==> config.mk <==
export PLATFORM = asap7
export DESIGN_NAME = reg_file_mp_flat
export DESIGN_NICKNAME = d
export VERILOG_FILES = /design/src/rtl/reg_file_mp_pkg.sv /design/src/rtl/reg_file_mp_if.sv /design/src/rtl/reg_file_mp_clear_fsm.sv /design/src/rtl/reg_file_mp.sv /design/src/flat_wrapper.sv
export SDC_FILE = /design/constraint.sdc
export NUM_CORES = 1
export LEC_CHECK = 0
export BUFFER_PORTS_ARGS = -buffer_cell BUFx4_ASAP7_75t_R
export CAP_MARGIN = 25
export CORE_MARGIN = 1
export CORE_UTILIZATION = 63
export CORNER = BC
export CTS_CLUSTER_SIZE = 25
export DETAILED_ROUTE_END_ITERATION = 8
export HOLD_SLACK_MARGIN = 12.0
export PLACE_DENSITY = 0.83
export SLEW_MARGIN = 20
export SYNTH_ARGS = -nofsm -noshare
export SYNTH_HDL_FRONTEND = slang
export SYNTH_SLANG_ARGS = --single-unit
==> constraint.sdc <==
# times in ps, capacitances in fF
create_clock -name clk -period 332 [get_ports clk]
set_input_delay 66.4 -clock clk [delete_from_list [all_inputs] [get_ports clk]]
set_output_delay 66.4 -clock clk [all_outputs]
set_load 5 [all_outputs]
==> src/rtl/reg_file_mp_pkg.sv <==
// Shared definitions for the multi-port register file: clear-FSM state encoding and sizing helper.
package rf_pkg;

  localparam logic RF_IDLE  = 1'b0;
  localparam logic RF_CLEAR = 1'b1;

  function automatic int nreg(input int regbits);
    return 1 << regbits;
  endfunction

endpackage

==> src/rtl/reg_file_mp_if.sv <==
// Bus between decode/writeback and the register file; the master drives addresses and write data.
interface reg_file_mp_if #(
  parameter int WIDTH   = 16,
  parameter int REGBITS = 4,
  parameter int NREAD   = 3
);
  logic                     clear_req;
  logic                     busy;
  logic                     we0;
  logic [REGBITS-1:0]       waddr0;
  logic [WIDTH-1:0]         wdata0;
  logic                     we1;
  logic [REGBITS-1:0]       waddr1;
  logic [WIDTH-1:0]         wdata1;
  logic [NREAD*REGBITS-1:0] raddr;
  logic [NREAD*WIDTH-1:0]   rdata;
  logic                     wr_conflict;
  logic                     clr_state;

  // No handshake: writes commit on any rising edge with weN high and busy low;
  // reads are combinational and valid in the same cycle their address is driven.
  modport master (
    output clear_req, we0, waddr0, wdata0, we1, waddr1, wdata1, raddr,
    input  busy, rdata, wr_conflict, clr_state
  );

  modport slave (
    input  clear_req, we0, waddr0, wdata0, we1, waddr1, wdata1, raddr,
    output busy, rdata, wr_conflict, clr_state
  );
endinterface

==> src/rtl/reg_file_mp_clear_fsm.sv <==
// Sequential clear engine: sweeps every register to zero, one address per cycle.
module rf_clear_fsm
  import rf_pkg::*;
#(
  parameter int REGBITS      = 4,
  parameter bit CLR_ON_RESET = 1'b1
) (
  input  logic               clk,
  input  logic               reset,
  input  logic               clear_req,
  output logic               busy,
  output logic               clr_we,
  output logic [REGBITS-1:0] clr_addr,
  output logic               state_dbg
);

  localparam logic [REGBITS-1:0] LAST_ADDR = REGBITS'(nreg(REGBITS) - 1);

  logic               state_q, state_d;
  logic [REGBITS-1:0] clr_addr_q, clr_addr_d;

  always_ff @(posedge clk) begin
    if (reset) begin
      state_q    <= CLR_ON_RESET ? RF_CLEAR : RF_IDLE;
      clr_addr_q <= '0;
    end else begin
      state_q    <= state_d;
      clr_addr_q <= clr_addr_d;
    end
  end

  // The sweep leaves CLEAR on the same edge that zeroes the last register.
  always_comb begin
    state_d    = state_q;
    clr_addr_d = '0;
    if (state_q == RF_IDLE) begin
      if (clear_req) state_d = RF_CLEAR;
    end else begin
      if (clr_addr_q == LAST_ADDR) state_d = RF_IDLE;
      else clr_addr_d = clr_addr_q + 1'b1;
    end
  end

  always_comb begin
    busy      = (state_q == RF_CLEAR);
    clr_we    = (state_q == RF_CLEAR);
    clr_addr  = clr_addr_q;
    state_dbg = state_q;
  end

endmodule

==> src/rtl/reg_file_mp.sv <==
// Multi-port register file: NREAD combinational reads with write bypass, two prioritised writes,
// and a hardware clear sweep.
module reg_file_mp
  import rf_pkg::*;
#(
  parameter int WIDTH        = 16,
  parameter int REGBITS      = 4,
  parameter int NREAD        = 3,
  parameter bit ZERO_R0      = 1'b1,
  parameter bit BYPASS       = 1'b1,
  parameter bit CLR_ON_RESET = 1'b1
) (
  input  logic          clk,
  input  logic          reset,
  reg_file_mp_if.slave  bus
);

  localparam int NREG = nreg(REGBITS);

  logic [WIDTH-1:0]   mem_q [NREG];
  logic               busy, clr_we;
  logic [REGBITS-1:0] clr_addr;
  logic               we0_eff, we1_eff;
  logic               wr_conflict_q, wr_conflict_d;

  rf_clear_fsm #(
    .REGBITS      (REGBITS),
    .CLR_ON_RESET (CLR_ON_RESET)
  ) u_clear_fsm (
    .clk       (clk),
    .reset     (reset),
    .clear_req (bus.clear_req),
    .busy      (busy),
    .clr_we    (clr_we),
    .clr_addr  (clr_addr),
    .state_dbg (bus.clr_state)
  );

  // Writes to a hardwired r0 are discarded before they can reach the RAM or the conflict flag.
  assign we0_eff = bus.we0 && !busy && !(ZERO_R0 && bus.waddr0 == '0);
  assign we1_eff = bus.we1 && !busy && !(ZERO_R0 && bus.waddr1 == '0);
  assign wr_conflict_d = we0_eff && we1_eff && (bus.waddr0 == bus.waddr1);

  // Port 1 is written last so it wins an address collision.
  always_ff @(posedge clk) begin
    if (clr_we) begin
      mem_q[clr_addr] <= '0;
    end else begin
      if (we0_eff) mem_q[bus.waddr0] <= bus.wdata0;
      if (we1_eff) mem_q[bus.waddr1] <= bus.wdata1;
    end
  end

  always_ff @(posedge clk) begin
    if (reset) wr_conflict_q <= 1'b0;
    else       wr_conflict_q <= wr_conflict_d;
  end

  assign bus.busy        = busy;
  assign bus.wr_conflict = wr_conflict_q;

  for (genvar k = 0; k < NREAD; k++) begin : g_rd
    logic [REGBITS-1:0] ra;
    logic [WIDTH-1:0]   rd;

    assign ra = bus.raddr[k*REGBITS +: REGBITS];

    always_comb begin
      rd = mem_q[ra];
      if (busy)                                       rd = '0;
      else if (ZERO_R0 && ra == '0)                   rd = '0;
      else if (BYPASS && bus.we1 && bus.waddr1 == ra) rd = bus.wdata1;
      else if (BYPASS && bus.we0 && bus.waddr0 == ra) rd = bus.wdata0;
    end

    assign bus.rdata[k*WIDTH +: WIDTH] = rd;
  end

endmodule

==> src/flat_wrapper.sv <==
// flat-port wrapper written by rule: the top's interface ports become plain ports
module reg_file_mp_flat import rf_pkg::*;
#(
  parameter int WIDTH        = 16,
  parameter int REGBITS      = 4,
  parameter int NREAD        = 3,
  parameter bit ZERO_R0      = 1'b1,
  parameter bit BYPASS       = 1'b1,
  parameter bit CLR_ON_RESET = 1'b1
)
  (clk, reset, bus_clear_req, bus_we0, bus_waddr0, bus_wdata0, bus_we1, bus_waddr1, bus_wdata1, bus_raddr, bus_busy, bus_rdata, bus_wr_conflict, bus_clr_state);
  reg_file_mp_if #(.WIDTH(WIDTH), .REGBITS(REGBITS), .NREAD(NREAD)) bus_i ();
  input  logic clk;
  input  logic reset;
  input wire logic [$bits(bus_i.clear_req)-1:0] bus_clear_req;
  input wire logic [$bits(bus_i.we0)-1:0] bus_we0;
  input wire logic [$bits(bus_i.waddr0)-1:0] bus_waddr0;
  input wire logic [$bits(bus_i.wdata0)-1:0] bus_wdata0;
  input wire logic [$bits(bus_i.we1)-1:0] bus_we1;
  input wire logic [$bits(bus_i.waddr1)-1:0] bus_waddr1;
  input wire logic [$bits(bus_i.wdata1)-1:0] bus_wdata1;
  input wire logic [$bits(bus_i.raddr)-1:0] bus_raddr;
  output wire logic [$bits(bus_i.busy)-1:0] bus_busy;
  output wire logic [$bits(bus_i.rdata)-1:0] bus_rdata;
  output wire logic [$bits(bus_i.wr_conflict)-1:0] bus_wr_conflict;
  output wire logic [$bits(bus_i.clr_state)-1:0] bus_clr_state;
  assign bus_i.clear_req = bus_clear_req;
  assign bus_i.we0 = bus_we0;
  assign bus_i.waddr0 = bus_waddr0;
  assign bus_i.wdata0 = bus_wdata0;
  assign bus_i.we1 = bus_we1;
  assign bus_i.waddr1 = bus_waddr1;
  assign bus_i.wdata1 = bus_wdata1;
  assign bus_i.raddr = bus_raddr;
  assign bus_busy = bus_i.busy;
  assign bus_rdata = bus_i.rdata;
  assign bus_wr_conflict = bus_i.wr_conflict;
  assign bus_clr_state = bus_i.clr_state;
  reg_file_mp #(.WIDTH(WIDTH), .REGBITS(REGBITS), .NREAD(NREAD), .ZERO_R0(ZERO_R0), .BYPASS(BYPASS), .CLR_ON_RESET(CLR_ON_RESET)) u_core (.clk(clk), .reset(reset), .bus(bus_i));
endmodule
==> metrics, run 1 <==
Synthesis Warnings=1; Post-DP HPWL=7040 um; register area=76.4 um2; pin count of the biggest net entering global routing=35; DRT M2 WL=2750 um; initial core utilization=63.9%; Net count, final=2886; post-route setup slack=-18.3 ps; sequential share of the synthesized area=24.2%; M4 WL post-DR=2020 um; Setup Viol. Count Final=17; CP arrival=284 ps; ratio of cells with drive above 1 in the final layout=39.2%; Syn Area/Cell=0.111 um2; Row Count=82; die height=24.4 um; simple-gate share of the synthesized area=29.5%; CTS H-tree lvls=1; Worst VDD drop=5910 uV; Synth top cells by count=432 x OA211x2, 388 x OR3x1, 343 x AO21x1; Compound-Gate Fraction of Synth Area=34.8%; drt pass-1 iters=7; Hold Fails Final Rpt=0; failing checks=setup timing; area delta synth->final=6.45%; DRC Markers=0; wire per inst=3.37 um; f_max=2.85 GHz; Worst Reg-to-Reg Cells=6; maxcap violations=0; CP Capture Type=primary output; clock buffer depth=3; headroom to the max-slew limit=59.8%; Min Hold Slack=24.9 ps; Tcrit/Tclk final=106%; Internal=3.12 mW; Switching Fraction=30.7%; Final min period=350 ps; cts hold-fix bufs=0; worst-skew pair later-pin latency=67 ps; top cells by area, synth=DFFHQNx1 24%, OA211x2 16%, OR3x1 11%; mapped cell area=316 um2; vias in the first global route=25700; Ports=108; Iteration-0 DRC Markers=1292; IO Port Bufs=107; Worst Tran Pin Value=128 ps; Syn Inst Count=2843; global-route wire length before repair=14600 um; power density over the cells=13400 mW/mm2; Critical Path RT=266 ps; Leak=254 nW; area share of fa/ha/maj cells after synthesis=0%; post-synth top area cell=DFFHQNx1; Die W=24.4 um; Clock Skews=5.75 ps; part of the power in registers=40.5%; setup TNS=-67.7 ps; Synth Flop Type=DFFHQNx1; Worst Path Max Fanout=32; M3 Routed Length=4770 um; Synth cell types=35; routed vias=29700; fillcell total=2531; Reg clk slew, reported paths=15 ps; critical path class=input pin to primary output; Startpoint Class=input pin; Root Buffer=BUFx8; run status=complete, but fails checks; diodes inserted=0; top-count cell post-synth=OA211x2; Final Wtd Congestion=0.696; net switching component of the power=1.38 mW; TritonCTS Sinks=262; WHS Path Cells=3; register bit total from synthesis=262; Synthesized Nets=2900; footprint of the multi-input gates=207 um2; vias per cell=9.88; final wirelength=10100 um; XOR/XNOR Fraction of Synth Area=1.07%; Synth async-reset ratio=0%; Core ar.=494 um2; Synth top area share=24.2%; combinational family with the most area after synthesis=compound AO/OA/AOI/OAI gates; total CTS buffers=16; Die Area=594 um2; max-slew violation total from the final report=0; Hold Path Class=input pin to flip-flop; Routed Antenna Nets=0; GRT overflow=0; unrepaired setup endpoints after global routing=true; power share of the clock group=23.0%; combinational power share=36.5%; Total GRT Usage=19.7%; CTS tree=done
[registers in the layout, summed over array words and instances (netlist names)]
| register | flops |
|---|---|
| u_core.mem_q | 256 |
| u_core.u_clear_fsm.clr_addr | 4 |
| u_core.u_clear_fsm.busy | 1 |
| u_core.bus.wr_conflict | 1 |
[path summary, 6_finish.rpt]
kind | endpoint | slack [ps] | start
max | bus_rdata[8] | -18 | bus_raddr[1]
min | u_core.u_clear_fsm.clr_addr[3] | 25 | reset
max reg2reg | u_core.mem_q[15][11] | 39 | u_core.u_clear_fsm.busy
min reg2reg | u_core.mem_q[0][4] | 44 | u_core.mem_q[0][4]
[routing by layer]
metal / up-vias / global-route usage [%] / share of wire (%)
M6: 12 / 0.158 / 0.22
M3: 3702 / 40.3 / 47
M1: 10200 / - / -
M4: 556 / 7.37 / 20
M7: - / 0.444 / 0.24
M2: 15200 / 42.3 / 27
M5: 26 / 5.87 / 5.3
[placed cells by master (no fill, tap or decap), drive strengths merged]
cell	instances
AOI21	5
OA22	31
OR5	1
OA33	48
AO21	343
AND5	1
OA211	432
XNOR2	7
BUF	288
NOR2	71
OR4	6
OA21	20
AO32	2
AND2	227
AO22	33
AND4	8
XOR2	14
INV	240
OR2	22
DFFHQN	262
OA222	1
AND3	68
AO222	1
NAND2	230
AOI22	66
AO33	2
AO221	4
NOR3	18
OR3	388
[final cells by class]
class                           count  share of cell area, %
Inverter                          236                   3.14
Clock buffer                       24                   1.98
Clock inverter                      4                 0.0955
Timing Repair Buffer              264                   9.05
Sequential cell                   262                   22.7
Tap cell                          164                   1.42
Multi-Input combinational cell   2049                   61.6
[power by group through the flow]
stage | clock network (mW) | logic, mW | registers, mW
6_report | 1.04 | 1.64 | 1.83
5_1_grt | 1.06 | 1.68 | 1.84
3_5_place_dp | 0 | 1.59 | 1.86
4_1_cts | 1.02 | 1.60 | 1.82
2_1_floorplan | 0 | 1.39 | 1.83
3_3_place_gp | 0 | 1.57 | 1.86
[critical path, cell delays in order]
cell and delay (ps):
BUFx4 17, INVx2 9, BUFx10 20, OA211x2 47, OA33x2 30, AO21x1 21, OA211x2 28, BUFx4 22
[repair_timing]
action | in CTS | in global routing
endpoints found under the setup margin | 34 | 42
resized for setup | 21 | 41
pin swaps | 5 | 16
setup buffers | 1 | 0
cloned | 2 | 3
[metrics by stage]
stage	power [mW]	setup slack, ps	utilization [%]	cells	area [um2]
floorplan	3.22	10.3	-	2843	316
finish	4.51	-18.3	68.0	3003	336
global route	4.58	-11.9	68.0	3003	336
detailed placement	3.46	-16.7	66.1	2969	327
CTS	4.45	0.0241	67.7	3000	334
global placement	3.43	-13.1	66.1	2969	327
[logic make-up after synthesis]
kind of cell,after synthesis
flops,262
buf+inv,532
compound gates,988
xor+xnor,21
simple gates,1040
No activity file was read; power rests on OpenSTA's default activity.
==> run 2, diff against run 1 <==
--- a/config.mk
+++ b/config.mk
@@ -14,6 +14,7 @@
 export DETAILED_ROUTE_END_ITERATION = 8
 export HOLD_SLACK_MARGIN = 12.0
 export PLACE_DENSITY = 0.83
+export SKIP_LAST_GASP = 1
 export SLEW_MARGIN = 20
 export SYNTH_ARGS = -nofsm -noshare
 export SYNTH_HDL_FRONTEND = slang
==> run 2 against run 1 <==
The run still ends with setup timing unresolved. Critical path depth rose by 2. Combinational power is essentially flat. Flip-flop and latch count unchanged.
==> metrics, run 2 (synthesis results as in run 1) <==
CTS H-tree lvls=1; most common cell after layout, fill and taps aside=OA211x2; final wirelength=10200 um; wire per inst=3.40 um; max FFs per register=256; M4 WL post-DR=2040 um; Row Count=82; total CTS buffers=16; Top reg by flops=u_core.mem_q; CP top delay family=buffers and inverters; Final Wtd Congestion=0.696; M3 Routed Length=4830 um; Root Buffer=BUFx8; die height=24.4 um; Ports=108; Worst VDD drop=5890 uV; ratio of cells with drive above 1 in the final layout=39.3%; f_max=3.00 GHz; routed vias=29900; Core ar.=494 um2; post-route setup slack=-1.81 ps; CP Capture Type=primary output; DP Cell Count=2969; DRT M2 WL=2780 um; Die W=24.4 um; Post-DP HPWL=7040 um; buffers and inverters on the worst path=4; Critical Path RT=266 ps; TritonCTS Sinks=262; Final Power=4.51 mW; worst-path cell chain=BUFx4, BUFx6f, XOR2x2, OR4x1, NOR2x1, BUFx6f, AO21x1, AO21x1, OA211x2, BUFx4; Worst Path Max Fanout=8; Iteration-0 DRC Markers=1173; reg2reg setup slack=42 ps; Clock Skews=5.84 ps; Final Core Density=68.3%; GRT overflow=0; CP arrival=267 ps; Setup Viol. Count Final=3; initial core utilization=63.9%; clock buffer depth=3; DRC Markers=0; Worst Tran Pin Value=127 ps; slowest stage cell, crit path=OA211x2; Routed Antenna Nets=0; diodes inserted=0; failing checks=setup timing; area delta synth->final=6.84%; maxcap violations=0; vias per cell=9.93; vias in the first global route=25700; Die Area=594 um2; Leak=256 nW; headroom to the max-slew limit=60.3%; max-slew violation total from the final report=0; CTS tree=done; Reg clk slew, reported paths=15 ps; unrepaired setup endpoints after global routing=true; pre-CTS setup slack=-16.7 ps; worst-skew pair later-pin latency=67 ps; run status=complete, but fails checks; critical path class=input pin to primary output; pin count of the biggest net entering global routing=35; Hold Path Class=input pin to flip-flop; Net count, final=2891; cts hold-fix bufs=0; IO Port Bufs=107; Final min period=334 ps; Tcrit/Tclk final=101%; fin area=337 um2; Area after DPL=327 um2; drt pass-1 iters=5; Largest stage delay, worst path=28 ps; Min Hold Slack=26.0 ps; Hold Fails Final Rpt=0; Total GRT Usage=19.7%; global-route wire length before repair=14600 um; setup TNS=-4.61 ps; Final Instance Count excl. Fillers=3008; most frequent cells in the layout=432 x OA211x2, 388 x OR3x1, 343 x AO21x1; power density over the cells=13400 mW/mm2; Startpoint Class=input pin
==> run 2: cell count changes in the layout (fill, tap and decap cells not counted), sizes merged <==
cell	previous run	this run
BUF	288	293
==> run 2: path summary, 6_finish.rpt <==
kind                                               from                             end  cells past startpoint
worst max-delay path                       bus_raddr[1]                    bus_rdata[8]                     10
worst min-delay path                              reset  u_core.u_clear_fsm.clr_addr[3]                      3
worst max register to register  u_core.u_clear_fsm.busy            u_core.mem_q[15][11]                      6
worst min register to register       u_core.mem_q[0][5]              u_core.mem_q[0][5]                      1
==> run 2: routing by layer <==
layer	global-route usage [%]	up-vias	share of wire (%)
M3	40.3	3816	47
M7	0.444	-	0.23
M6	0.158	12	0.19
M2	42.3	15200	27
M1	-	10200	-
M5	5.85	26	5.2
M4	7.36	578	20
==> run 2: timing repair <==
item	in CTS	in global routing
setup buffers	1	0
setup endpoints to repair	34	48
endpoints found under the hold margin	0	0
pin swaps	5	17
cloned	2	8
gates resized for setup	15	65
==> run 2: worst register-to-register path: stages (launching register included) <==
cell and delay (ps):
DFFHQNx1 47, BUFx3 24, AND2x4 29, AO32x1 57
NAND2x1 73, OR3x1 28, OA211x2 19
==> run 2: power breakdown <==
| part | total (mW) | internal (mW) | switching [mW] |
|---|---|---|---|
| Sequential | 1.83 | 1.60 | 0.229 |
| Combinational | 1.65 | 0.957 | 0.692 |
| Clock | 1.04 | 0.571 | 0.466 |
| Total | 4.51 | 3.13 | 1.39 |
==> run 2: layout make-up <==
cell class | count | area, um2
Multi-Input combinational cell | 2049 | 207
Fill cell | 2521 | 157
Clock inverter | 4 | 0.321
Timing Repair Buffer | 269 | 31.6
Sequential cell | 262 | 76.4
Tap cell | 164 | 4.78
Clock buffer | 24 | 6.66
Inverter | 236 | 10.5
